This run uses the IHP SG13G2 PDK with a modified .lib file. The gates' delay, capacitance and power values were changed, so the results differ from those of the original IHP SG13G2. The other PDK files (.lef, .gds, wire RC) are unchanged.

[src/rtl/rps_pkg.sv]
// Shared encodings for the rock-paper-scissors round controller: gestures,
// round results, match winner and controller state codes.
package rps_pkg;

  typedef enum logic [1:0] {
    MV_NONE     = 2'b00,
    MV_ROCK     = 2'b01,
    MV_PAPER    = 2'b10,
    MV_SCISSORS = 2'b11
  } move_t;

  typedef enum logic [1:0] {
    RES_DRAW = 2'b00,
    RES_P1   = 2'b01,
    RES_P2   = 2'b10,
    RES_NC   = 2'b11
  } result_t;

  typedef enum logic [1:0] {
    WN_NONE = 2'b00,
    WN_P1   = 2'b01,
    WN_P2   = 2'b10
  } winner_t;

  typedef enum logic [2:0] {
    ST_IDLE    = 3'd0,
    ST_CLEAR   = 3'd1,
    ST_ARM     = 3'd2,
    ST_COLLECT = 3'd3,
    ST_JUDGE   = 3'd4,
    ST_OVER    = 3'd5
  } state_e;

endpackage

[src/rtl/rps_round_ctrl_if.sv]
// Player/timer/result bundle between the round controller and its environment.
interface rps_round_ctrl_if #(
  parameter int SCORE_W = 4
);
  // Handshake: every *_valid (and start) is a single-cycle qualifier sampled on
  // posedge clk; there is no ready, the controller ignores anything it cannot use.
  logic               start;
  logic [1:0]         p1_move;
  logic [1:0]         p2_move;
  logic               p1_valid;
  logic               p2_valid;
  logic               timer_done;
  logic               timer_in;
  logic               timer_clr;
  logic [SCORE_W-1:0] score1;
  logic [SCORE_W-1:0] score2;
  logic [1:0]         round_result;
  logic               result_valid;
  logic               match_over;
  logic [1:0]         winner;
  logic [2:0]         dbg_state;

  modport master (
    output start, p1_move, p2_move, p1_valid, p2_valid, timer_done,
    input  timer_in, timer_clr, score1, score2, round_result, result_valid,
           match_over, winner, dbg_state
  );

  modport slave (
    input  start, p1_move, p2_move, p1_valid, p2_valid, timer_done,
    output timer_in, timer_clr, score1, score2, round_result, result_valid,
           match_over, winner, dbg_state
  );
endinterface

[src/rtl/rps_judge.sv]
// Pure combinational referee: two gestures in, round result out.
// A missing gesture on either side yields no-contest.
module rps_judge
  import rps_pkg::*;
(
  input  move_t   a_i,
  input  move_t   b_i,
  output result_t result_o
);

  always_comb begin
    result_o = RES_P2;
    if (a_i == MV_NONE || b_i == MV_NONE) begin
      result_o = RES_NC;
    end else if (a_i == b_i) begin
      result_o = RES_DRAW;
    end else if ((a_i == MV_ROCK     && b_i == MV_SCISSORS) ||
                 (a_i == MV_SCISSORS && b_i == MV_PAPER)    ||
                 (a_i == MV_PAPER    && b_i == MV_ROCK)) begin
      result_o = RES_P1;
    end
  end

endmodule

[src/rtl/rps_round_ctrl.sv]
// Rock-paper-scissors match controller: sequences rounds against an external
// timer, scores them, ends the match at WIN_ROUNDS. Macro RPS_TIMEOUT_FORFEIT_EN.
module rps_round_ctrl
  import rps_pkg::*;
#(
  parameter int WIN_ROUNDS = 3,
  parameter int SCORE_W    = 4
) (
  input  logic            clk,
  input  logic            reset,
  rps_round_ctrl_if.slave bus
);

  localparam logic [2:0] S_IDLE    = ST_IDLE;
  localparam logic [2:0] S_CLEAR   = ST_CLEAR;
  localparam logic [2:0] S_ARM     = ST_ARM;
  localparam logic [2:0] S_COLLECT = ST_COLLECT;
  localparam logic [2:0] S_JUDGE   = ST_JUDGE;
  localparam logic [2:0] S_OVER    = ST_OVER;

  localparam logic [SCORE_W-1:0] WIN_L = SCORE_W'(WIN_ROUNDS);
  localparam logic [SCORE_W-1:0] ONE_L = SCORE_W'(1);

  logic [2:0]         state_q, state_d;
  move_t              p1_q, p1_d, p2_q, p2_d;
  logic [SCORE_W-1:0] score1_q, score1_d, score2_q, score2_d;
  result_t            res_q, res_d;
  winner_t            win_q, win_d;
  result_t            judged;
  result_t            round_res;
  logic [SCORE_W-1:0] score1_inc, score2_inc;

  // A lock is simply a non-NONE stored move, so the judge sees unlocked sides as NONE.
  rps_judge u_judge (
    .a_i      (p1_q),
    .b_i      (p2_q),
    .result_o (judged)
  );

  always_comb begin
    round_res = judged;
`ifdef RPS_TIMEOUT_FORFEIT_EN
    if (p1_q != MV_NONE && p2_q == MV_NONE) begin
      round_res = RES_P1;
    end else if (p1_q == MV_NONE && p2_q != MV_NONE) begin
      round_res = RES_P2;
    end
`endif
  end

  assign score1_inc = score1_q + ONE_L;
  assign score2_inc = score2_q + ONE_L;

  always_comb begin
    state_d  = state_q;
    p1_d     = p1_q;
    p2_d     = p2_q;
    score1_d = score1_q;
    score2_d = score2_q;
    res_d    = res_q;
    win_d    = win_q;
    case (state_q)
      S_IDLE, S_OVER: begin
        if (bus.start) begin
          state_d  = S_CLEAR;
          score1_d = '0;
          score2_d = '0;
          win_d    = WN_NONE;
        end
      end
      S_CLEAR: begin
        p1_d    = MV_NONE;
        p2_d    = MV_NONE;
        state_d = S_ARM;
      end
      S_ARM: begin
        // The timer reports done while idle; wait until it is actually counting.
        if (!bus.timer_done) state_d = S_COLLECT;
      end
      S_COLLECT: begin
        if (p1_q == MV_NONE && bus.p1_valid && bus.p1_move != MV_NONE)
          p1_d = move_t'(bus.p1_move);
        if (p2_q == MV_NONE && bus.p2_valid && bus.p2_move != MV_NONE)
          p2_d = move_t'(bus.p2_move);
        if ((p1_d != MV_NONE && p2_d != MV_NONE) || bus.timer_done)
          state_d = S_JUDGE;
      end
      S_JUDGE: begin
        res_d   = round_res;
        state_d = S_CLEAR;
        if (round_res == RES_P1) begin
          score1_d = score1_inc;
          if (score1_inc == WIN_L) begin
            state_d = S_OVER;
            win_d   = WN_P1;
          end
        end else if (round_res == RES_P2) begin
          score2_d = score2_inc;
          if (score2_inc == WIN_L) begin
            state_d = S_OVER;
            win_d   = WN_P2;
          end
        end
      end
      default: state_d = S_IDLE;
    endcase
  end

  always_ff @(posedge clk) begin
    if (reset) begin
      state_q  <= S_IDLE;
      p1_q     <= MV_NONE;
      p2_q     <= MV_NONE;
      score1_q <= '0;
      score2_q <= '0;
      res_q    <= RES_DRAW;
      win_q    <= WN_NONE;
    end else begin
      state_q  <= state_d;
      p1_q     <= p1_d;
      p2_q     <= p2_d;
      score1_q <= score1_d;
      score2_q <= score2_d;
      res_q    <= res_d;
      win_q    <= win_d;
    end
  end

  assign bus.timer_clr    = (state_q == S_CLEAR);
  assign bus.timer_in     = (state_q == S_ARM) || (state_q == S_COLLECT);
  assign bus.result_valid = (state_q == S_JUDGE);
  assign bus.round_result = (state_q == S_JUDGE) ? round_res : res_q;
  assign bus.match_over   = (state_q == S_OVER);
  assign bus.winner       = win_q;
  assign bus.score1       = score1_q;
  assign bus.score2       = score2_q;
  assign bus.dbg_state    = state_q;

endmodule

[src/flat_wrapper.sv]
// flat-port wrapper written by rule: the top's interface ports become plain ports
module rps_round_ctrl_flat import rps_pkg::*;
#(
  parameter int WIN_ROUNDS = 3,
  parameter int SCORE_W    = 4
)
  (clk, reset, bus_start, bus_p1_move, bus_p2_move, bus_p1_valid, bus_p2_valid, bus_timer_done, bus_timer_in, bus_timer_clr, bus_score1, bus_score2, bus_round_result, bus_result_valid, bus_match_over, bus_winner, bus_dbg_state);
  rps_round_ctrl_if #(.SCORE_W(SCORE_W)) bus_i ();
  input  logic clk;
  input  logic reset;
  input wire logic [$bits(bus_i.start)-1:0] bus_start;
  input wire logic [$bits(bus_i.p1_move)-1:0] bus_p1_move;
  input wire logic [$bits(bus_i.p2_move)-1:0] bus_p2_move;
  input wire logic [$bits(bus_i.p1_valid)-1:0] bus_p1_valid;
  input wire logic [$bits(bus_i.p2_valid)-1:0] bus_p2_valid;
  input wire logic [$bits(bus_i.timer_done)-1:0] bus_timer_done;
  output wire logic [$bits(bus_i.timer_in)-1:0] bus_timer_in;
  output wire logic [$bits(bus_i.timer_clr)-1:0] bus_timer_clr;
  output wire logic [$bits(bus_i.score1)-1:0] bus_score1;
  output wire logic [$bits(bus_i.score2)-1:0] bus_score2;
  output wire logic [$bits(bus_i.round_result)-1:0] bus_round_result;
  output wire logic [$bits(bus_i.result_valid)-1:0] bus_result_valid;
  output wire logic [$bits(bus_i.match_over)-1:0] bus_match_over;
  output wire logic [$bits(bus_i.winner)-1:0] bus_winner;
  output wire logic [$bits(bus_i.dbg_state)-1:0] bus_dbg_state;
  assign bus_i.start = bus_start;
  assign bus_i.p1_move = bus_p1_move;
  assign bus_i.p2_move = bus_p2_move;
  assign bus_i.p1_valid = bus_p1_valid;
  assign bus_i.p2_valid = bus_p2_valid;
  assign bus_i.timer_done = bus_timer_done;
  assign bus_timer_in = bus_i.timer_in;
  assign bus_timer_clr = bus_i.timer_clr;
  assign bus_score1 = bus_i.score1;
  assign bus_score2 = bus_i.score2;
  assign bus_round_result = bus_i.round_result;
  assign bus_result_valid = bus_i.result_valid;
  assign bus_match_over = bus_i.match_over;
  assign bus_winner = bus_i.winner;
  assign bus_dbg_state = bus_i.dbg_state;
  rps_round_ctrl #(.WIN_ROUNDS(WIN_ROUNDS), .SCORE_W(SCORE_W)) u_core (.clk(clk), .reset(reset), .bus(bus_i));
endmodule
[config.mk]
export PLATFORM = ihp-sg13g2
export DESIGN_NAME = rps_round_ctrl_flat
export DESIGN_NICKNAME = d
export VERILOG_FILES = /design/src/rtl/rps_pkg.sv /design/src/rtl/rps_round_ctrl_if.sv /design/src/rtl/rps_judge.sv /design/src/rtl/rps_round_ctrl.sv /design/src/flat_wrapper.sv
export SDC_FILE = /design/constraint.sdc
export NUM_CORES = 1
export LEC_CHECK = 0
export ABC_AREA = 0
export ABC_CLOCK_PERIOD_IN_PS = 1600
export BUFFER_PORTS_ARGS = -buffer_cell sg13g2_buf_2
export CAP_MARGIN = 40
export CORE_UTILIZATION = 55
export DETAILED_ROUTE_END_ITERATION = 10
export LIB_FILES = /design/modified/sg13g2_stdcell_typ_1p20V_25C.lib
export PLACE_DENSITY = 0.8
export SLEW_MARGIN = 40
export SYNTH_ARGS = -nofsm -noshare
export SYNTH_HDL_FRONTEND = slang
export SYNTH_SLANG_ARGS = --single-unit
[constraint.sdc]
create_clock -name clk -period 1.6 [get_ports clk]
set_clock_uncertainty 0.2 [all_clocks]
set_input_delay 0.08 -clock clk [delete_from_list [all_inputs] [get_ports clk]]
set_output_delay 0.08 -clock clk [all_outputs]
set_load 0.02 [all_outputs]
[ihp-sg13g2_excerpts/config.mk]
# From ihp-sg13g2/config.mk (excerpt)
# A value set with ?= is a default, which the design's own settings replace.
export DONT_USE_CELLS += \
sg13g2_lgcp_1 \
sg13g2_sighold \
sg13g2_slgcp_1 \
sg13g2_dfrbp_2
export IO_PLACER_V ?= Metal2
export IO_PLACER_H ?= Metal3
export MIN_ROUTING_LAYER    ?= Metal2
export MAX_ROUTING_LAYER    ?= Metal5
[ihp-sg13g2_excerpts/tech.lef]
# From ihp-sg13g2/lef/sg13g2_tech.lef (excerpt)
LAYER Metal1
  TYPE ROUTING ;
  DIRECTION HORIZONTAL ;
  PITCH 0.42 ;
  WIDTH 0.16 ;
END Metal1
LAYER Metal2
  TYPE ROUTING ;
  DIRECTION VERTICAL ;
  PITCH 0.48 ;
  WIDTH 0.20 ;
END Metal2
LAYER Metal3
  TYPE ROUTING ;
  DIRECTION HORIZONTAL ;
  PITCH 0.42 ;
  WIDTH 0.20 ;
END Metal3
LAYER Metal4
  TYPE ROUTING ;
  DIRECTION VERTICAL ;
  PITCH 0.48 ;
  WIDTH 0.20 ;
END Metal4
LAYER Metal5
  TYPE ROUTING ;
  DIRECTION HORIZONTAL ;
  PITCH 0.42 ;
  WIDTH 0.20 ;
END Metal5
# From ihp-sg13g2/lef/sg13g2_stdcell.lef (excerpt)
SITE CoreSite
  CLASS CORE ;
  SIZE 0.48 BY 3.78 ;
END CoreSite
[ihp-sg13g2_excerpts/setRC.tcl]
# From ihp-sg13g2/setRC.tcl (excerpt)
# Resistance in kohm and capacitance in pF, per um of wire. Final timing uses extracted values instead.
set_layer_rc -layer Metal2 -resistance 2.53519E-03 -capacitance 1.69121E-04
set_layer_rc -layer Metal3 -resistance 1.54329E-03 -capacitance 1.82832E-04
set_layer_rc -layer Metal4 -resistance 6.31424E-04 -capacitance 1.66454E-04
set_layer_rc -layer Metal5 -resistance 6.84051E-04 -capacitance 8.57431E-05
set_wire_rc -signal -resistance 2.07259E-03 -capacitance 1.73072E-04
set_wire_rc -clock -resistance 2.48603E-03 -capacitance 1.44812E-04
[ihp-sg13g2_excerpts/modified/cells.lib]
/* Modified .lib (not the original IHP SG13G2 values) */
/* An excerpt, not the whole library; the values are the modified ones that the flow read. It holds,
   for a selection of cell families, the type with the most instances after synthesis of run 1. It
   also covers part of the worst setup path after synthesis of run 1. Some of that path's arcs have
   their delay table, with only the index points near the path's slews and loads. Of an arc's
   conditions, only those that set its delay on the path are kept. The other tables are samples, cut
   to their first index points. Other cells, attributes and tables are omitted. */
/* /design/modified/sg13g2_stdcell_typ_1p20V_25C.lib (modified) */
library (sg13g2_stdcell_typ_1p20V_25C) {
  delay_model : table_lookup;
  capacitive_load_unit (1,pf);
  leakage_power_unit : "1pW";
  time_unit : "1ns";
  voltage_unit : "1V";
  input_threshold_pct_fall : 50;
  input_threshold_pct_rise : 50;
  nom_voltage : 1.2;
  output_threshold_pct_fall : 50;
  output_threshold_pct_rise : 50;
  slew_lower_threshold_pct_fall : 20;
  slew_lower_threshold_pct_rise : 20;
  slew_upper_threshold_pct_fall : 80;
  slew_upper_threshold_pct_rise : 80;
  power_lut_template (POWER_7x7ds1) {
    variable_1 : input_transition_time;
    variable_2 : total_output_net_capacitance;
  }
  lu_table_template (TIMING_DELAY_7x7ds1) {
    variable_1 : input_net_transition;
    variable_2 : total_output_net_capacitance;
  }
  power_lut_template (passive_POWER_7x1ds1) {
    variable_1 : input_transition_time;
  }
  cell (sg13g2_a21oi_1) {
    area : 9.072;
    cell_leakage_power : 194.611;
    pin (Y) {
      direction : "output";
      function : "!((A1*A2)+B1)";
      max_capacitance : 0.3;
      timing () {
        related_pin : "A1";
        timing_sense : negative_unate;
        timing_type : combinational;
        cell_fall (TIMING_DELAY_7x7ds1) {
          index_1 ("0.0186, 0.0966");
          index_2 ("0.001, 0.0234");
          values ( \
            "0.0335641, 0.114135", \
            "0.0583377, 0.149844" \
          );
        }
      }
      internal_power () {
        related_pin : "B1";
        rise_power (POWER_7x7ds1) {
          index_1 ("0.0186, 0.0966");
          index_2 ("0.001, 0.0234");
          values ( \
            "0.00178587, 0.00214219", \
            "0.00173854, 0.00194401" \
          );
        }
      }
    }
    pin (A1) {
      direction : "input";
      capacitance : 0.00304406;
    }
    pin (A2) {
      direction : "input";
      capacitance : 0.00307998;
    }
    pin (B1) {
      direction : "input";
      capacitance : 0.00290707;
    }
  }
  cell (sg13g2_and2_1) {
    area : 9.072;
    cell_leakage_power : 145.867;
    pin (X) {
      direction : "output";
      function : "(A*B)";
      max_capacitance : 0.3;
      timing () {
        related_pin : "A";
        timing_sense : positive_unate;
        timing_type : combinational;
        cell_rise (TIMING_DELAY_7x7ds1) {
          index_1 ("0.0186, 0.0966, 0.174");
          index_2 ("0.001, 0.0234");
          values ( \
            "0.0450823, 0.0918558", \
            "0.0669713, 0.114407", \
            "0.0813355, 0.129333" \
          );
        }
      }
    }
    pin (A) {
      direction : "input";
      capacitance : 0.0031782;
    }
    pin (B) {
      direction : "input";
      capacitance : 0.00317015;
    }
  }
  cell (sg13g2_buf_1) {
    area : 7.2576;
    cell_leakage_power : 124.658;
    pin (X) {
      direction : "output";
      function : "A";
      max_capacitance : 0.3;
    }
    pin (A) {
      direction : "input";
      capacitance : 0.00194652;
    }
  }
  cell (sg13g2_buf_8) {
    area : 23.5872;
    pin (X) {
      direction : "output";
      function : "A";
      max_capacitance : 2.4;
      timing () {
        related_pin : "A";
        timing_sense : positive_unate;
        timing_type : combinational;
        cell_rise (TIMING_DELAY_7x7ds1) {
          index_1 ("0.0186, 0.0966");
          index_2 ("0.001, 0.1872");
          values ( \
            "0.0435789, 0.100395", \
            "0.0730692, 0.130802" \
          );
        }
      }
    }
    pin (A) {
      direction : "input";
      capacitance : 0.00736657;
    }
  }
  cell (sg13g2_dfrbpq_1) {
    area : 48.9888;
    cell_leakage_power : 663.671;
    pin (Q) {
      direction : "output";
      function : "IQ";
      max_capacitance : 0.3;
      timing () {
        related_pin : "CLK";
        timing_sense : non_unate;
        timing_type : rising_edge;
        cell_rise (TIMING_DELAY_7x7ds1) {
          index_1 ("0.0186, 0.0966");
          index_2 ("0.0234, 0.039");
          values ( \
            "0.152874, 0.182762", \
            "0.179194, 0.209162" \
          );
        }
      }
    }
    pin (CLK) {
      direction : "input";
      capacitance : 0.00296356;
      internal_power () {
        rise_power (passive_POWER_7x1ds1) {
          index_1 ("0.0186, 0.0966");
          values ( \
            "0.0102735, 0.00991427" \
          );
        }
      }
    }
    pin (D) {
      direction : "input";
      capacitance : 0.00151899;
    }
    pin (RESET_B) {
      direction : "input";
      capacitance : 0.00544273;
    }
    ff (IQ,IQN) {
      clear : "RESET_B'";
      clocked_on : "CLK";
      next_state : "D";
    }
  }
  cell (sg13g2_inv_1) {
    area : 5.4432;
    cell_leakage_power : 75.6038;
    pin (Y) {
      direction : "output";
      function : "!(A)";
      max_capacitance : 0.3;
    }
    pin (A) {
      direction : "input";
      capacitance : 0.00272408;
    }
  }
  cell (sg13g2_inv_4) {
    area : 10.8864;
    pin (Y) {
      direction : "output";
      function : "!(A)";
      max_capacitance : 1.2;
      timing () {
        related_pin : "A";
        timing_sense : negative_unate;
        timing_type : combinational;
        cell_rise (TIMING_DELAY_7x7ds1) {
          index_1 ("0.0966, 0.174, 0.3294");
          index_2 ("0.001, 0.0936, 0.156");
          values ( \
            "0.0236102, 0.0963862, 0.130652", \
            "0.0288579, 0.121858, 0.160242", \
            "0.0349254, 0.161267, 0.209613" \
          );
        }
      }
    }
    pin (A) {
      direction : "input";
      capacitance : 0.01066;
    }
  }
  cell (sg13g2_mux2_1) {
    area : 18.144;
    cell_leakage_power : 305.46;
    pin (X) {
      direction : "output";
      function : "(!S*A0)+(S*A1)";
      max_capacitance : 0.3;
      timing () {
        related_pin : "S";
        timing_sense : negative_unate;
        timing_type : combinational;
        when : "(A0 * !A1)";
        cell_fall (TIMING_DELAY_7x7ds1) {
          index_1 ("0.0186, 0.0966");
          index_2 ("0.001, 0.0234");
          values ( \
            "0.15524, 0.229246", \
            "0.192631, 0.266557" \
          );
        }
      }
    }
    pin (A0) {
      direction : "input";
      capacitance : 0.0030308;
    }
    pin (A1) {
      direction : "input";
      capacitance : 0.00314422;
    }
    pin (S) {
      direction : "input";
      capacitance : 0.00550484;
    }
  }
  cell (sg13g2_nand2_1) {
    area : 7.2576;
    cell_leakage_power : 137.305;
    pin (Y) {
      direction : "output";
      function : "!(A*B)";
      max_capacitance : 0.3;
    }
    pin (A) {
      direction : "input";
      capacitance : 0.0032611;
    }
    pin (B) {
      direction : "input";
      capacitance : 0.00336528;
    }
  }
  cell (sg13g2_nand2b_2) {
    area : 14.5152;
    pin (Y) {
      direction : "output";
      function : "!(!A_N*B)";
      max_capacitance : 0.6;
      timing () {
        related_pin : "B";
        timing_sense : negative_unate;
        timing_type : combinational;
        cell_fall (TIMING_DELAY_7x7ds1) {
          index_1 ("0.0186, 0.0966");
          index_2 ("0.001, 0.0468");
          values ( \
            "0.0332708, 0.156206", \
            "0.0587436, 0.206155" \
          );
        }
      }
    }
    pin (A_N) {
      direction : "input";
      capacitance : 0.00248564;
    }
    pin (B) {
      direction : "input";
      capacitance : 0.0063457;
    }
  }
  cell (sg13g2_nor2_1) {
    area : 7.2576;
    cell_leakage_power : 142.628;
    pin (Y) {
      direction : "output";
      function : "!(A+B)";
      max_capacitance : 0.3;
      internal_power () {
        related_pin : "B";
        rise_power (POWER_7x7ds1) {
          index_1 ("0.0186, 0.0966");
          index_2 ("0.001, 0.0234, 0.039");
          values ( \
            "0.00154586, 0.001835, 0.00183673", \
            "0.00148813, 0.00165971, 0.00168429" \
          );
        }
      }
    }
    pin (A) {
      direction : "input";
      capacitance : 0.00316231;
    }
    pin (B) {
      direction : "input";
      capacitance : 0.00303582;
    }
  }
  cell (sg13g2_nor2b_2) {
    area : 12.7008;
    pin (Y) {
      direction : "output";
      function : "!(A+!B_N)";
      max_capacitance : 0.6;
      timing () {
        related_pin : "B_N";
        timing_sense : positive_unate;
        timing_type : combinational;
        cell_rise (TIMING_DELAY_7x7ds1) {
          index_1 ("0.0186, 0.0966");
          index_2 ("0.001, 0.0468");
          values ( \
            "0.080914, 0.220401", \
            "0.120082, 0.259691" \
          );
        }
      }
    }
    pin (A) {
      direction : "input";
      capacitance : 0.00589852;
    }
    pin (B_N) {
      direction : "input";
      capacitance : 0.00278769;
    }
  }
  cell (sg13g2_o21ai_1) {
    area : 9.072;
    cell_leakage_power : 201.358;
    pin (Y) {
      direction : "output";
      function : "!((A1+A2)*B1)";
      max_capacitance : 0.3;
      timing () {
        related_pin : "A1";
        timing_sense : negative_unate;
        timing_type : combinational;
        cell_rise (TIMING_DELAY_7x7ds1) {
          index_1 ("0.0186, 0.0966");
          index_2 ("0.001, 0.0234");
          values ( \
            "0.0487943, 0.163248", \
            "0.0696043, 0.186903" \
          );
        }
      }
    }
    pin (A1) {
      direction : "input";
      capacitance : 0.00316926;
    }
    pin (A2) {
      direction : "input";
      capacitance : 0.00314016;
    }
    pin (B1) {
      direction : "input";
      capacitance : 0.00301705;
    }
  }
  cell (sg13g2_or2_1) {
    area : 9.072;
    cell_leakage_power : 159.704;
    pin (X) {
      direction : "output";
      function : "(A+B)";
      max_capacitance : 0.3;
      timing () {
        related_pin : "A";
        timing_sense : positive_unate;
        timing_type : combinational;
        cell_rise (TIMING_DELAY_7x7ds1) {
          index_1 ("0.0186, 0.0966, 0.174");
          index_2 ("0.001, 0.0234, 0.039");
          values ( \
            "0.057494, 0.124788, 0.169089", \
            "0.095401, 0.163229, 0.207584", \
            "0.119847, 0.188561, 0.232875" \
          );
        }
      }
    }
    pin (A) {
      direction : "input";
      capacitance : 0.00246875;
    }
    pin (B) {
      direction : "input";
      capacitance : 0.00229712;
    }
  }
  cell (sg13g2_tiehi) {
    area : 7.2576;
    cell_leakage_power : 78.9699;
    pin (L_HI) {
      direction : "output";
      function : "1";
    }
  }
  cell (sg13g2_xnor2_1) {
    area : 14.5152;
    cell_leakage_power : 175.29;
    pin (Y) {
      direction : "output";
      function : "!(A^B)";
      max_capacitance : 0.3;
      timing () {
        related_pin : "A";
        timing_sense : non_unate;
        timing_type : combinational;
        cell_rise (TIMING_DELAY_7x7ds1) {
          index_1 ("0.0186, 0.0966");
          index_2 ("0.001, 0.0234");
          values ( \
            "0.0380773, 0.13049", \
            "0.0573565, 0.153008" \
          );
        }
      }
    }
    pin (A) {
      direction : "input";
      capacitance : 0.00483474;
    }
    pin (B) {
      direction : "input";
      capacitance : 0.00437595;
    }
  }
}
# results with the modified .lib
[After elaboration in Yosys (flattened, before gate mapping)]
Cells that the tools add are included.
Cells by class
  $add $sub $neg: 2
  equality and inequality tests: 25
  mux-type cells: 30
  reduce and logical (&&, ||, !) cells: 27
Operators with widths (number)
  $mux 2: 13
  $mux 3: 7
  $mux 4: 4
  $pmux 4 s2: 2
  $pmux 3 s5: 1
  $pmux 2 s2: 3
  $reduce_bool 2->1: 6
  $eq 2x2->1 const B: 5
  $add 4x1->4 const B: 2
  $eq 4x2->1 const B: 2
  $logic_and 1x1->1: 8
  $eq 2x1->1 const B: 3
  $eq 3x2->1 const B: 2
  $eq 3x3->1 const B: 2
  $ne 2x1->1 const B: 3
  $ne 2x2->1 const B: 3
  $ne 3x1->1 const B: 2
  $reduce_and 3->1: 2
  $logic_or 1x1->1: 5
  $reduce_and 5->1: 1
  $logic_not 2->1: 2
  $reduce_and 4->1: 1
  $eq 3x1->1 const B: 1
  $logic_not 3->1: 1
  3 further kinds: 3
Storage, ports and cells
  bits in registers: 19
  output and inout bits: 19

[Logic depth before layout (Yosys ltp)]
Gate-level depths: netlist of run 1.
  word-level depth: 11
  depth in mapped cells: 8
  mapped depth without buffers: 6

[By module]
A second synthesis of run 1 with hierarchy kept.
Second synthesis, totals
  cell total of the unflattened synthesis: 133
  area total of the unflattened synthesis: 2044.8 sq um
Modules (own cells, without submodules)
  rps_round_ctrl: instances 1, cells each 124, area an instance 1957.7 sq um
  rps_judge: instances 1, cells each 9, area an instance 87.1 sq um

[Worst setup path before layout of run 1]
No wires, ideal clock.
  path kind: register -> register
  start point: register u_core.state_q[2] (netlist: u_core.bus.dbg_state[2])
  end point: register u_core.score2_q[1] (netlist: u_core.bus.score2[1])
  data arrival time: 942 ps
  path slack: 373 ps
  stages on the path, launching flop included: 9
  buffers on the path: 2
  cell sequence: dfrbpq_1 > buf_16 > nor2b_2 > nand2b_2 > inv_4 > buf_8 > a21oi_1 > nand2_1 > mux2_1
RTL lines
  from (decl): RTL line rps_round_ctrl.sv:24  | logic [2:0] state_q, state_d;
  from (signal assigned): RTL line rps_round_ctrl.sv:119  | state_q <= state_d;
  $eq 3x3->1 *
  via bus_result_valid: RTL line flat_wrapper.sv:22  | output wire logic [$bits(bus_i.result_valid)-1:0] bus_result_valid;
  $ne 2x2->1 (no line), or another cell as far along
  $reduce_and 4->1 (no line)
  to (signal assigned): RTL line rps_round_ctrl.sv:123  | score2_q <= score2_d;
  to (decl): RTL line rps_round_ctrl.sv:26  | logic [SCORE_W-1:0] score1_q, score1_d, score2_q, score2_d;
Mark *: on every way through the listed nets, which the timed path passes. The rest lies on a longest branch.
A chain may end at the register's enable or synchronous reset.

[Worst setup path in the final report of run 1]
  start point: register u_core.state_q[1] (netlist: u_core.bus.dbg_state[1])
  end point: register u_core.score1_q[1] (netlist: u_core.bus.score1[1])
Between the ends
  longest elaborated chain between the ends: 4
Ends and longest elaborated chain
  $eq 3x3->1 or $logic_not 3->1 (tied branches): RTL line rps_round_ctrl.sv:62  | case (state_q)
  $reduce_or 2->1: RTL line rps_round_ctrl.sv:62
  $ne 2x2->1 (no line) or $reduce_bool 2->1 (tied branches)
  $reduce_and 3->1 (no line)
  to (signal assigned): RTL line rps_round_ctrl.sv:122  | score1_q <= score1_d;
  to (decl): RTL line rps_round_ctrl.sv:26
Several ways; a longest one is shown, not always the timed one.

[Cells and area after synthesis of run 1, for the excerpt's cell types]
Instances and area
  nor2_1: number 20, area of all instances 145.2 sq um
  dfrbpq_1: number 19, area of all instances 930.8 sq um
  a21oi_1: number 15, area of all instances 136.1 sq um
  and2_1: number 14, area of all instances 127.0 sq um
  o21ai_1: number 10, area of all instances 90.7 sq um
  nand2_1: number 9, area of all instances 65.3 sq um
  inv_1: number 7, area of all instances 38.1 sq um
  mux2_1: number 4, area of all instances 72.6 sq um
  or2_1: number 4, area of all instances 36.3 sq um
  buf_1: number 3, area of all instances 21.8 sq um
  buf_8: number 2, area of all instances 47.2 sq um
  xnor2_1: number 2, area of all instances 29.0 sq um
  nand2b_2: number 1, area of all instances 14.5 sq um
  nor2b_2: number 1, area of all instances 12.7 sq um
  inv_4: number 1, area of all instances 10.9 sq um
  tiehi: number 1, area of all instances 7.3 sq um
  other types (16): number 47, area of all instances 531.5 sq um
  all cells: number 160, area of all instances 2316.8 sq um

[Cell delays on the worst setup path before layout of run 1]
No wires, ideal clock.
Start of the path
  path kind: register -> register
  launch clock arrival: 0.0000 ns
Arcs
  dfrbpq_1: timing arc CLK to Q, transitions rise to rise, slew at the input 0.0000 ns, fanout 2, load capacitance 0.0349 pF, arc delay 0.1686 ns, arrival at the output 0.1686 ns
  buf_16: timing arc A to X, transitions rise to rise, slew at the input 0.1030 ns, fanout 9, load capacitance 0.0275 pF, arc delay 0.0788 ns, arrival at the output 0.2474 ns
  nor2b_2: timing arc B_N to Y, transitions rise to rise, slew at the input 0.0193 ns, fanout 4, load capacitance 0.0163 pF, arc delay 0.1277 ns, arrival at the output 0.3751 ns
  nand2b_2: timing arc B to Y, transitions rise to fall, slew at the input 0.0873 ns, fanout 10, load capacitance 0.0364 pF, arc delay 0.1674 ns, arrival at the output 0.5425 ns
  inv_4: timing arc A to Y, transitions fall to rise, slew at the input 0.1506 ns, fanout 3, load capacitance 0.0134 pF, arc delay 0.0389 ns, arrival at the output 0.5814 ns
  buf_8: timing arc A to X, transitions rise to rise, slew at the input 0.0323 ns, fanout 10, load capacitance 0.0485 pF, arc delay 0.0633 ns, arrival at the output 0.6447 ns
  a21oi_1: timing arc A1 to Y, transitions rise to fall, slew at the input 0.0296 ns, fanout 2, load capacitance 0.0065 pF, arc delay 0.0571 ns, arrival at the output 0.7018 ns
  nand2_1: timing arc B to Y, transitions fall to rise, slew at the input 0.0587 ns, fanout 1, load capacitance 0.0056 pF, arc delay 0.0660 ns, arrival at the output 0.7678 ns
  mux2_1: timing arc S to X, transitions rise to fall, slew at the input 0.0554 ns, fanout 1, load capacitance 0.0015 pF, arc delay 0.1746 ns, arrival at the output 0.9424 ns
At the end point
  data arrival time: 0.9424 ns
  data required time: 1.3149 ns
  path slack: 0.3725 ns

# results with the modified .lib
==> flow_results.org, run 1 <==
** Worst setup path
- Destination of the critical timing path :: u_core.bus.score1[1]
- Of all nets on the critical path, the largest fanout is 8.
- For the worst flop-to-flop path, the logic depth is 6.
- In this run the register-to-register setup slack is approximately 0.25 ns.
- For the worst setup path, the data arrival time is 1.21 ns.
- STA classifies the critical path startpoint as a flip-flop.
- Critical Path Source :: u_core.bus.dbg_state[1]
- In this run the critical register-to-register path is launched from u_core.bus.dbg_state[1].
- At the worst endpoint, the required time is 1.46 ns.
- Reg-to-reg endpoint :: u_core.bus.score1[1]
- Endpoint type of the worst setup path :: flip-flop
- Start-to-end type of the worst setup path :: flip-flop to flip-flop

** Timing
- The max-fanout violation count was 0.
- Setup total negative slack on the finished layout was measured at 0 ns.
- Static timing analysis puts the maximum clock frequency at ~0.74 GHz.
- In the finished design, the share of the clock period the worst path needs comes to 0.843.
- The number of hold violations in the final report is 0.
- Setup violators final :: 0
- For the pin with the worst max-slew slack, the measured transition is 0.266 ns.
- The worst path in the final design needs a cycle of around 1.3 ns, including I/O delays and setup.
- The number of pins exceeding their max-slew limit in the final report was 0.
- Setup repair after global routing left no endpoint under its margin.
- The worst pin sits at a relative slew slack of 0.894.

** Synth
- Fraction of synthesized cell area in xor and xnor cells :: 0.0188
- Warnings from Yosys :: 1
- Area leader, netlist :: sg13g2_dfrbpq_1
- Dominant combinational cell family by area after synthesis :: simple AND/OR/NAND/NOR gates
- Fraction of synthesized area in multiplexers :: 0.0313
- Register area share after synthesis :: 0.402
- Most used flip-flop cell after synthesis :: sg13g2_dfrbpq_1
- Simple-gate share of the synthesized area :: 0.332
- Synth Register Bits :: 19
- Cell area after synthesis :: 2320 um2
- The netlist uses 32 different library cells.
- Synth top area cells :: sg13g2_dfrbpq_1 (40%), sg13g2_nor2_1 (6.3%), sg13g2_a21oi_1 (5.9%)
- Of the post-synthesis cell area, the dominant cell type holds 0.402.
- Cells after synthesis :: 160
- Synthesized area per cell :: ~14 um2
- The fraction of the mapped netlist area in compound gates came to 0.135.

** Floorplanning
- Height of the chip :: 99.9 um
- Standard cell core area :: a little under 4000 um2
- Area enclosed by the die boundary :: 9980 um2
- The initial utilization of the core area, before any placement, comes to 0.596.
- Across the placement rows, the number of tap cells is 0.
- Number of placed I/O pins :: 29
- In this run the core area contains 16 standard-cell rows.
- In this run the horizontal extent of the chip is 99.9 um.

** CTS
- The H-tree was split into 2 levels.
- The clock drives 19 sinks.
- Clock slew at the register clock pins of the worst setup and hold paths :: 0.06 ns
- Counting along the longest clock path gives a buffer depth of 2.
- TritonCTS built the clock tree.
- Counting the buffers created by CTS gives 5.
- In this run the post-CTS setup repair buffer count came out at 0.
- The cell sitting at the root of the clock tree is a sg13g2_buf_2.
- The later pin in the worst-skew pair is clocked with a latency of roughly 0.15 ns.

** Routing
- For this run, design rule violations remaining after detail routing come to 0.
- Total routed wirelength :: 4360 um
- The first detailed-routing pass ran for 4 iterations.
- In this run, the number of DRC markers left after iteration 0 of detailed routing was 89.
- Once detail routing completed, the nets flagged for antenna violations numbered 0.
- Wirelength per Cell :: between 15 and 20 um
- Detail-routed via count per cell :: approximately 5.7
- For this block, the via count after detailed routing is ~1,200.

** Cells and area
- Number of nets in the final layout :: 230
- Final cell count without fillers :: 219
- Share of final-layout standard cells stronger than drive strength 1 :: 0.174
- 0 antenna diodes ended up in the layout.
- The library cell used most frequently in the layout, excluding fill and tap cells, is sg13g2_buf_2.
- From synthesis to final layout, the design area changed by 20.9%.
- In the layout the commonest cells are sg13g2_buf_2 (33), sg13g2_nor2_1 (20), sg13g2_dfrbpq_1 (19), sg13g2_tiehi (19), sg13g2_a21oi_1 (15).

** Global route
- Across every metal layer, demand over resource in global routing totals 0.0673.
- Initial antenna violation count :: 0
- Global-route wire length before repair :: 7370 um
- Leftover overflow at the end of global routing :: 0
- The number of global-route vias before repair came to 1,275.
- Pin count of the biggest net entering global routing :: 9

** Pwr
- Of the total power, the share spent switching nets is 0.262.
- Dividing total power by cell area gives a power density of 383 nW/um2.
- Internal Dissipation :: ~0.00079 W
- Logic pwr share :: 0.227
- Across the VDD grid, the largest voltage drop is 5.23 mV.
- Share of power burned in the clock network :: 0.172
- Summed over all nets, the switching power comes to roughly 0.00028 W.
- Sequential share of power :: 0.601
- Leakage Power :: 109 nW

** Placement
- Final Wtd Congestion :: 0.473
- The count of buffers added on input and output ports is 28.
- Number of instances in the placed design :: 206
- Detail Placement HPWL :: 3380 um

** Run status
- Result of the run :: completed

** Job
- Max cap viols :: 0

** Hold path
- Class of the tightest hold or removal check :: flip-flop to flip-flop
==> what timing repair did <==
| item | in CTS | in global routing |
|---|---|---|
| endpoints found under the hold margin | 12 | 0 |
| gates resized for setup | 0 | 0 |
| hold buffers | 7 | 0 |
==> worst max-delay path, cell delays in order (launching register included) <==
cell and delay (ns):
sg13g2_dfrbpq_1 0.15, sg13g2_buf_1 0.09, sg13g2_nor2_1 0.13, sg13g2_a22oi_1 0.20, sg13g2_o21ai_1 0.26, sg13g2_nor2_1 0.08, sg13g2_mux2_1 0.14
==> per-stage QoR <==
stage	setup slack [ns]	hold WS [ns]	cell area (um2)	utilization	total power, W
after floorplan	0.373	0.0161	2450	-	0.000839
after global placement	0.345	-0.0122	2630	0.675	0.000876
after detailed placement	0.286	-0.0137	2630	0.675	0.000884
after CTS	0.252	0.0374	2800	0.720	0.00108
after global routing	0.171	0.0590	2800	0.720	0.00113
final	0.251	0.0388	2800	0.720	0.00107
==> synth_stat cells (all sizes together), types with 3 or more instances <==
library cell  count
nand2b            5
a21oi            15
and2             14
nor3              7
inv               8
nand3b            4
a22oi             4
buf               8
nor4              3
nand3             3
nor2             20
o21ai            10
nor2b            10
or2               5
dfrbpq           19
nand2             9
mux2              4
==> power groups by stage <==
stage / clock, W / combinational (W) / sequential, W
floorplan: 0 / 0.000184 / 0.000656
global placement: 0 / 0.000224 / 0.000652
detailed placement: 0 / 0.000231 / 0.000653
CTS: 0.000193 / 0.000243 / 0.000645
global route: 0.000211 / 0.000272 / 0.000647
finish: 0.000185 / 0.000243 / 0.000645
==> registers in the layout (all words and copies together) (netlist names) <==
name                  count
u_core.bus.dbg_state      3
u_core.bus.score1         4
u_core.bus.score2         4
u_core.bus.winner         2
u_core.p1_q               2
u_core.p2_q               2
u_core.res_q              2
==> worst min path at each step <==
stage / startpoint / depth (start not counted) / endpoint / slack, ns
floorplan: u_core.bus.dbg_state[0] / 0 / bus_dbg_state[0] / 0.02
detailed placement: reset / 2 / u_core.bus.dbg_state[0] / -0.01
CTS: u_core.bus.score2[3] / 2 / u_core.bus.score2[3] / 0.04
finish: u_core.bus.score2[3] / 2 / u_core.bus.score2[3] / 0.04
global placement: reset / 2 / u_core.bus.dbg_state[0] / -0.01
global route: u_core.bus.score2[3] / 2 / u_core.bus.score2[3] / 0.06
==> kinds of logic (layout without fill, tap and decap cells) <==
family | after synthesis | in the layout
AND/OR/NAND/NOR | 85 | 85
AO/OA/AOI/OAI | 32 | 32
flip-flops | 19 | 19
buffers and inverters | 16 | 57
multiplexers | 4 | 4
XOR/XNOR | 3 | 3
other | 1 | 19
==> routing by layer <==
| metal | track usage | vias up | part of all wire | wire [um] |
|---|---|---|---|---|
| Metal3 | 0.0977 | 28 | 0.40 | 1750 |
| Metal5 | 0 | - | 0.0050 | 22 |
| Metal2 | 0.180 | 551 | 0.55 | 2400 |
| Metal4 | 0.00250 | 2 | 0.041 | 178 |
| Metal1 | - | 658 | - | - |
==> area by class of cell <==
cell class	count	area, um2
fillers	201	1090
inverters	8	49.0
clock buffers	6	59.9
flip-flops and latches	19	931
multi-input cells	124	1200
repair buffers	43	426
tie cells	19	138
Power figures use the tool's default switching activity.
==> run 2: changes to the inputs <==
ABC_AREA = 1   (was 0)
ABC_CLOCK_PERIOD_IN_PS = 1190   (was 1600)
CORE_UTILIZATION = 49   (was 55)
PLACE_DENSITY = 0.77   (was 0.8)
clock period = 1.19 ns   (was 1.6 ns; I/O delays follow)
# results with the modified .lib
==> flow_results.org, run 2 <==
** Run status
- Result of the run: completed (unchanged).

** Global route
- The global-route wire length before repair was 6930 um (was 7370 um).
- Global-route usage over all layers :: 0.0610 (was 0.0673)
- Pin count of the biggest net entering global routing :: 8 (was 9)
- The total congestion overflow is 0 (unchanged).
- Number of global-route vias before repair :: 1,207 (was 1,275)
- Initial antenna violation count :: 0 (unchanged)

** Pwr
- Logic pwr share :: 0.388 (was 0.227)
- Maximum ir drop on the vdd rail :: 4.32 mV (was 5.23 mV)
- Switching Share :: 0.352 (was 0.262)
- The static power due to leakage was 122 nW (was 109 nW).
- The power density of the placed cells was 683 nW/um2 (was 383 nW/um2).
- The internal portion of total power was 0.00131 W (was 0.000792 W).
- The share of total power in the clock network came to 0.120 (was 0.172).
- The register share of total power is 0.492 (was 0.601).
- Total net switching power :: 0.000710 W (was 0.000281 W)

** Timing
- Minimum hold slack :: 0.00492 ns (was 0.0388 ns)
- Fin crit share :: 0.959 (was 0.843)
- Highest clock rate :: 0.876 GHz (was 0.741 GHz)
- Post-layout worst setup margin :: 0.0489 ns (was 0.251 ns)
- The count of final setup violators came to 0 (unchanged).
- The number of hold violations in the final report was 0 (unchanged).
- The max-fanout violation count is 0 (unchanged).
- The total negative slack for setup checks is 0 ns (unchanged).
- Headroom to the max-slew limit :: 0.925 (was 0.894)
- Final number of max-transition violations :: 0 (unchanged)
- Unrepaired setup endpoints after global routing :: yes (was no)
- Final critical path time including I/O delays and setup :: 1.14 ns (was 1.35 ns)
- The transition time at the pin with the least slew margin was 0.189 ns (was 0.266 ns).

** Routing
- Wire length on Metal3 :: 1720 um (was 1750 um)
- The detail-routed via count per cell was 5.22 (was 5.66).
- The total iterations of the first detailed-routing run was 4 (unchanged).
- The number of DRC violations after detailed-routing iteration 0 was 109 (was 89).
- Vias :: 1,273 (was 1,239)
- Wirelength per Cell :: 18.1 um (was 19.9 um)
- The wire length on Metal4 was 361 um (was 178 um).
- The Metal2 wire length was 2330 um (was 2400 um).
- Final ANT Viol Nets :: 0 (unchanged)
- Post-route DRC violation count :: 0 (unchanged)
- Total routed wirelength :: 4410 um (was 4360 um)

** Worst setup path
- The critical path endpoint category was a flip-flop (unchanged).
- Series of cell instances along the critical path :: inv_4, nand2_2, nor2_2, o21ai_1, buf_1, o21ai_1, or2_1, a21oi_1 (was buf_1, nor2_1, a22oi_1, o21ai_1, nor2_1, mux2_1)
- The maximum fanout along the worst path is 4 (was 8).
- Sum of buffers and inverters on the critical path :: 2 (was 1)
- The data required time of the worst path is 1.05 ns (was 1.46 ns).
- The type of element launching the critical path is a flip-flop (unchanged).
- The maximum cell stage delay along the critical path is 0.14 ns (was 0.26 ns).
- The critical path arrival was 1.00 ns (was 1.21 ns).
- The kind of critical path is flip-flop to flip-flop (unchanged).
- The library cell appearing most often on the critical path is sg13g2_o21ai_1 (was sg13g2_nor2_1).
- Critical path's slowest cell :: sg13g2_dfrbpq_2 (was sg13g2_o21ai_1)
- Category of cells accounting for the largest share of critical-path delay :: simple AND/OR/NAND/NOR gates (was compound AO/OA/AOI/OAI gates)

** Floorplanning
- The die extent in y was 101 um (was 99.9 um).
- The die area is 10,200 um2 (was 9980 um2).
- The starting density of the core was 0.507 (was 0.596).
- The width of the die is 101 um (was 99.9 um).
- Number of placed I/O pins :: 29 (unchanged)
- The area inside the core boundary came to 4190 um2 (was 3890 um2).
- Well-tap cell count :: 0 (unchanged)
- Num rows :: 17 (was 16)

** Synth
- Warnings from Yosys :: 1 (unchanged)
- The predominant post-synthesis flop cell is sg13g2_dfrbpq_1 (unchanged).
- Synthesized area per cell :: 13.3 um2 (was 14.5 um2)
- Area leader, netlist :: sg13g2_dfrbpq_1 (unchanged)
- The part of the Yosys area used for sequential elements came to 0.437 (was 0.402).
- Cells after synthesis :: 160 (unchanged)
- Top cell types by occurrence after synthesis: sg13g2_inv_1 (26), sg13g2_o21ai_1 (26), sg13g2_nor2_1 (22) (was sg13g2_nor2_1 (20), sg13g2_dfrbpq_1 (19), sg13g2_a21oi_1 (15)).
- Cell area after synthesis :: 2130 um2 (was 2320 um2)
- Synth top area cells :: sg13g2_dfrbpq_1 (44%), sg13g2_o21ai_1 (11%), sg13g2_nor2_1 (7.5%) (was sg13g2_dfrbpq_1 (40%), sg13g2_nor2_1 (6.3%), sg13g2_a21oi_1 (5.9%))
- The number of distinct library cell variants in the gate-level netlist after synthesis is 23 (was 32).
- Synth Register Bits :: 19 (unchanged)
- Synth top area share :: 0.437 (was 0.402)

** CTS
- The largest buffer count on any clock path came to 2 (unchanged).
- The number of levels in the clock H-tree was 2 (unchanged).
- The clock slew seen by the registers of the worst setup and hold paths was 0.05 ns (was 0.06 ns).
- The number of clock sinks is 19 (unchanged).
- Clock latency at the later pin of the worst-skew pair :: 0.15 ns (about the same)
- The TritonCTS clock tree was built (unchanged).
- The clock buffer count from CTS is 5 (unchanged).
- The root buffer cell was sg13g2_buf_2 (unchanged).

** Hold path
- The path class of the lowest-slack min-delay path is flip-flop to flip-flop (unchanged).

** Cells and area
- Sequential cell area :: 942 um2 (was 931 um2)
- Most common cell after layout, fill and taps aside :: sg13g2_buf_2 (unchanged)
- Commonest cells after routing, fill and taps aside :: sg13g2_buf_2 (34), sg13g2_inv_1 (26), sg13g2_o21ai_1 (26) (was sg13g2_buf_2 (33), sg13g2_nor2_1 (20), sg13g2_dfrbpq_1 (19), sg13g2_tiehi (19), sg13g2_a21oi_1 (15))
- The combined area of the multi-input logic cells was 1000 um2 (was 1200 um2).
- Post-synthesis to final-layout area growth :: 38.8% (was 20.9%)
- Fill cell count :: 227 (was 201)
- Number of nets in the final layout :: 255 (was 230)
- N_diodes :: 0 (unchanged)
- Share of final-layout standard cells stronger than drive strength 1 :: 0.254 (was 0.174)

** Placement
- Detail Placement HPWL :: 3270 um (was 3380 um)
- The weighted congestion at the end of routability-driven global placement is 0.491 (was 0.473).
- I/O Buffers :: 28 (unchanged)
- Worst slack at placement :: 0.0382 ns (was 0.286 ns)

** Job
- Max cap viols :: 0 (unchanged)
[run 2: power by group through the flow]
stage	Sequential, W	Clock, W	Combinational (W)
floorplan	0.00102	0	0.000414
global placement	0.000997	0	0.000639
detailed placement	0.00100	0	0.000652
CTS	0.000989	0.000253	0.000690
global route	0.00100	0.000278	0.000881
finish	0.000992	0.000242	0.000784
[run 2: logic make-up after synthesis]
group,count (synthesis),synth area share
buffers and inverters,32,0.0938
other,1,0.00341
XOR/XNOR,1,0.00682
AO/OA/AOI/OAI,46,0.204
flip-flops,19,0.437
AND/OR/NAND/NOR,61,0.255
[run 2: layout make-up]
cell class              count  share of cell area
multi-input cells         108               0.340
flip-flops and latches     19               0.319
clock buffers               6              0.0203
inverters                  31              0.0676
repair buffers             61               0.207
tie cells                  19              0.0467
[run 2: repair_timing]
action	4_1_cts	5_1_grt
setup buffers	0	19
hold buffers	11	0
endpoints found under the setup margin	0	13
hold endpoints to repair	14	0
gates resized for setup	0	14
[run 2: per-layer routing]
metal   up-vias  track usage
Metal3       56       0.0895
Metal4        2      0.00614
Metal5        -            0
Metal2      536        0.159
Metal1      679            -
[run 2: metrics by stage]
| step | cell area (um2) | power [W] | util | std cells |
|---|---|---|---|---|
| 2_1_floorplan | 2260 | 0.00144 | - | 178 |
| 3_3_place_gp | 2530 | 0.00164 | 0.603 | 208 |
| 5_1_grt | 2950 | 0.00216 | 0.704 | 244 |
| 6_report | 2950 | 0.00202 | 0.704 | 244 |
| 4_1_cts | 2770 | 0.00193 | 0.660 | 225 |
| 3_5_place_dp | 2530 | 0.00165 | 0.603 | 208 |
[run 2: final timing paths]
kind / cells after the start / startpoint / slack, ns / to
worst max-delay path: 8 / u_core.bus.dbg_state[0] / 0.05 / u_core.bus.winner[0]
worst min register to register: 2 / u_core.bus.winner[0] / 0.005 / u_core.bus.winner[0]
worst max register to register: 8 / u_core.bus.dbg_state[0] / 0.05 / u_core.bus.winner[0]
worst min-delay path: 2 / u_core.bus.winner[0] / 0.005 / u_core.bus.winner[0]
[run 2: worst min-delay path: stages (launching register included)]
cell and delay [ns]:
sg13g2_dfrbpq_1 0.12, sg13g2_inv_1 0.02, sg13g2_a21oi_1 0.04
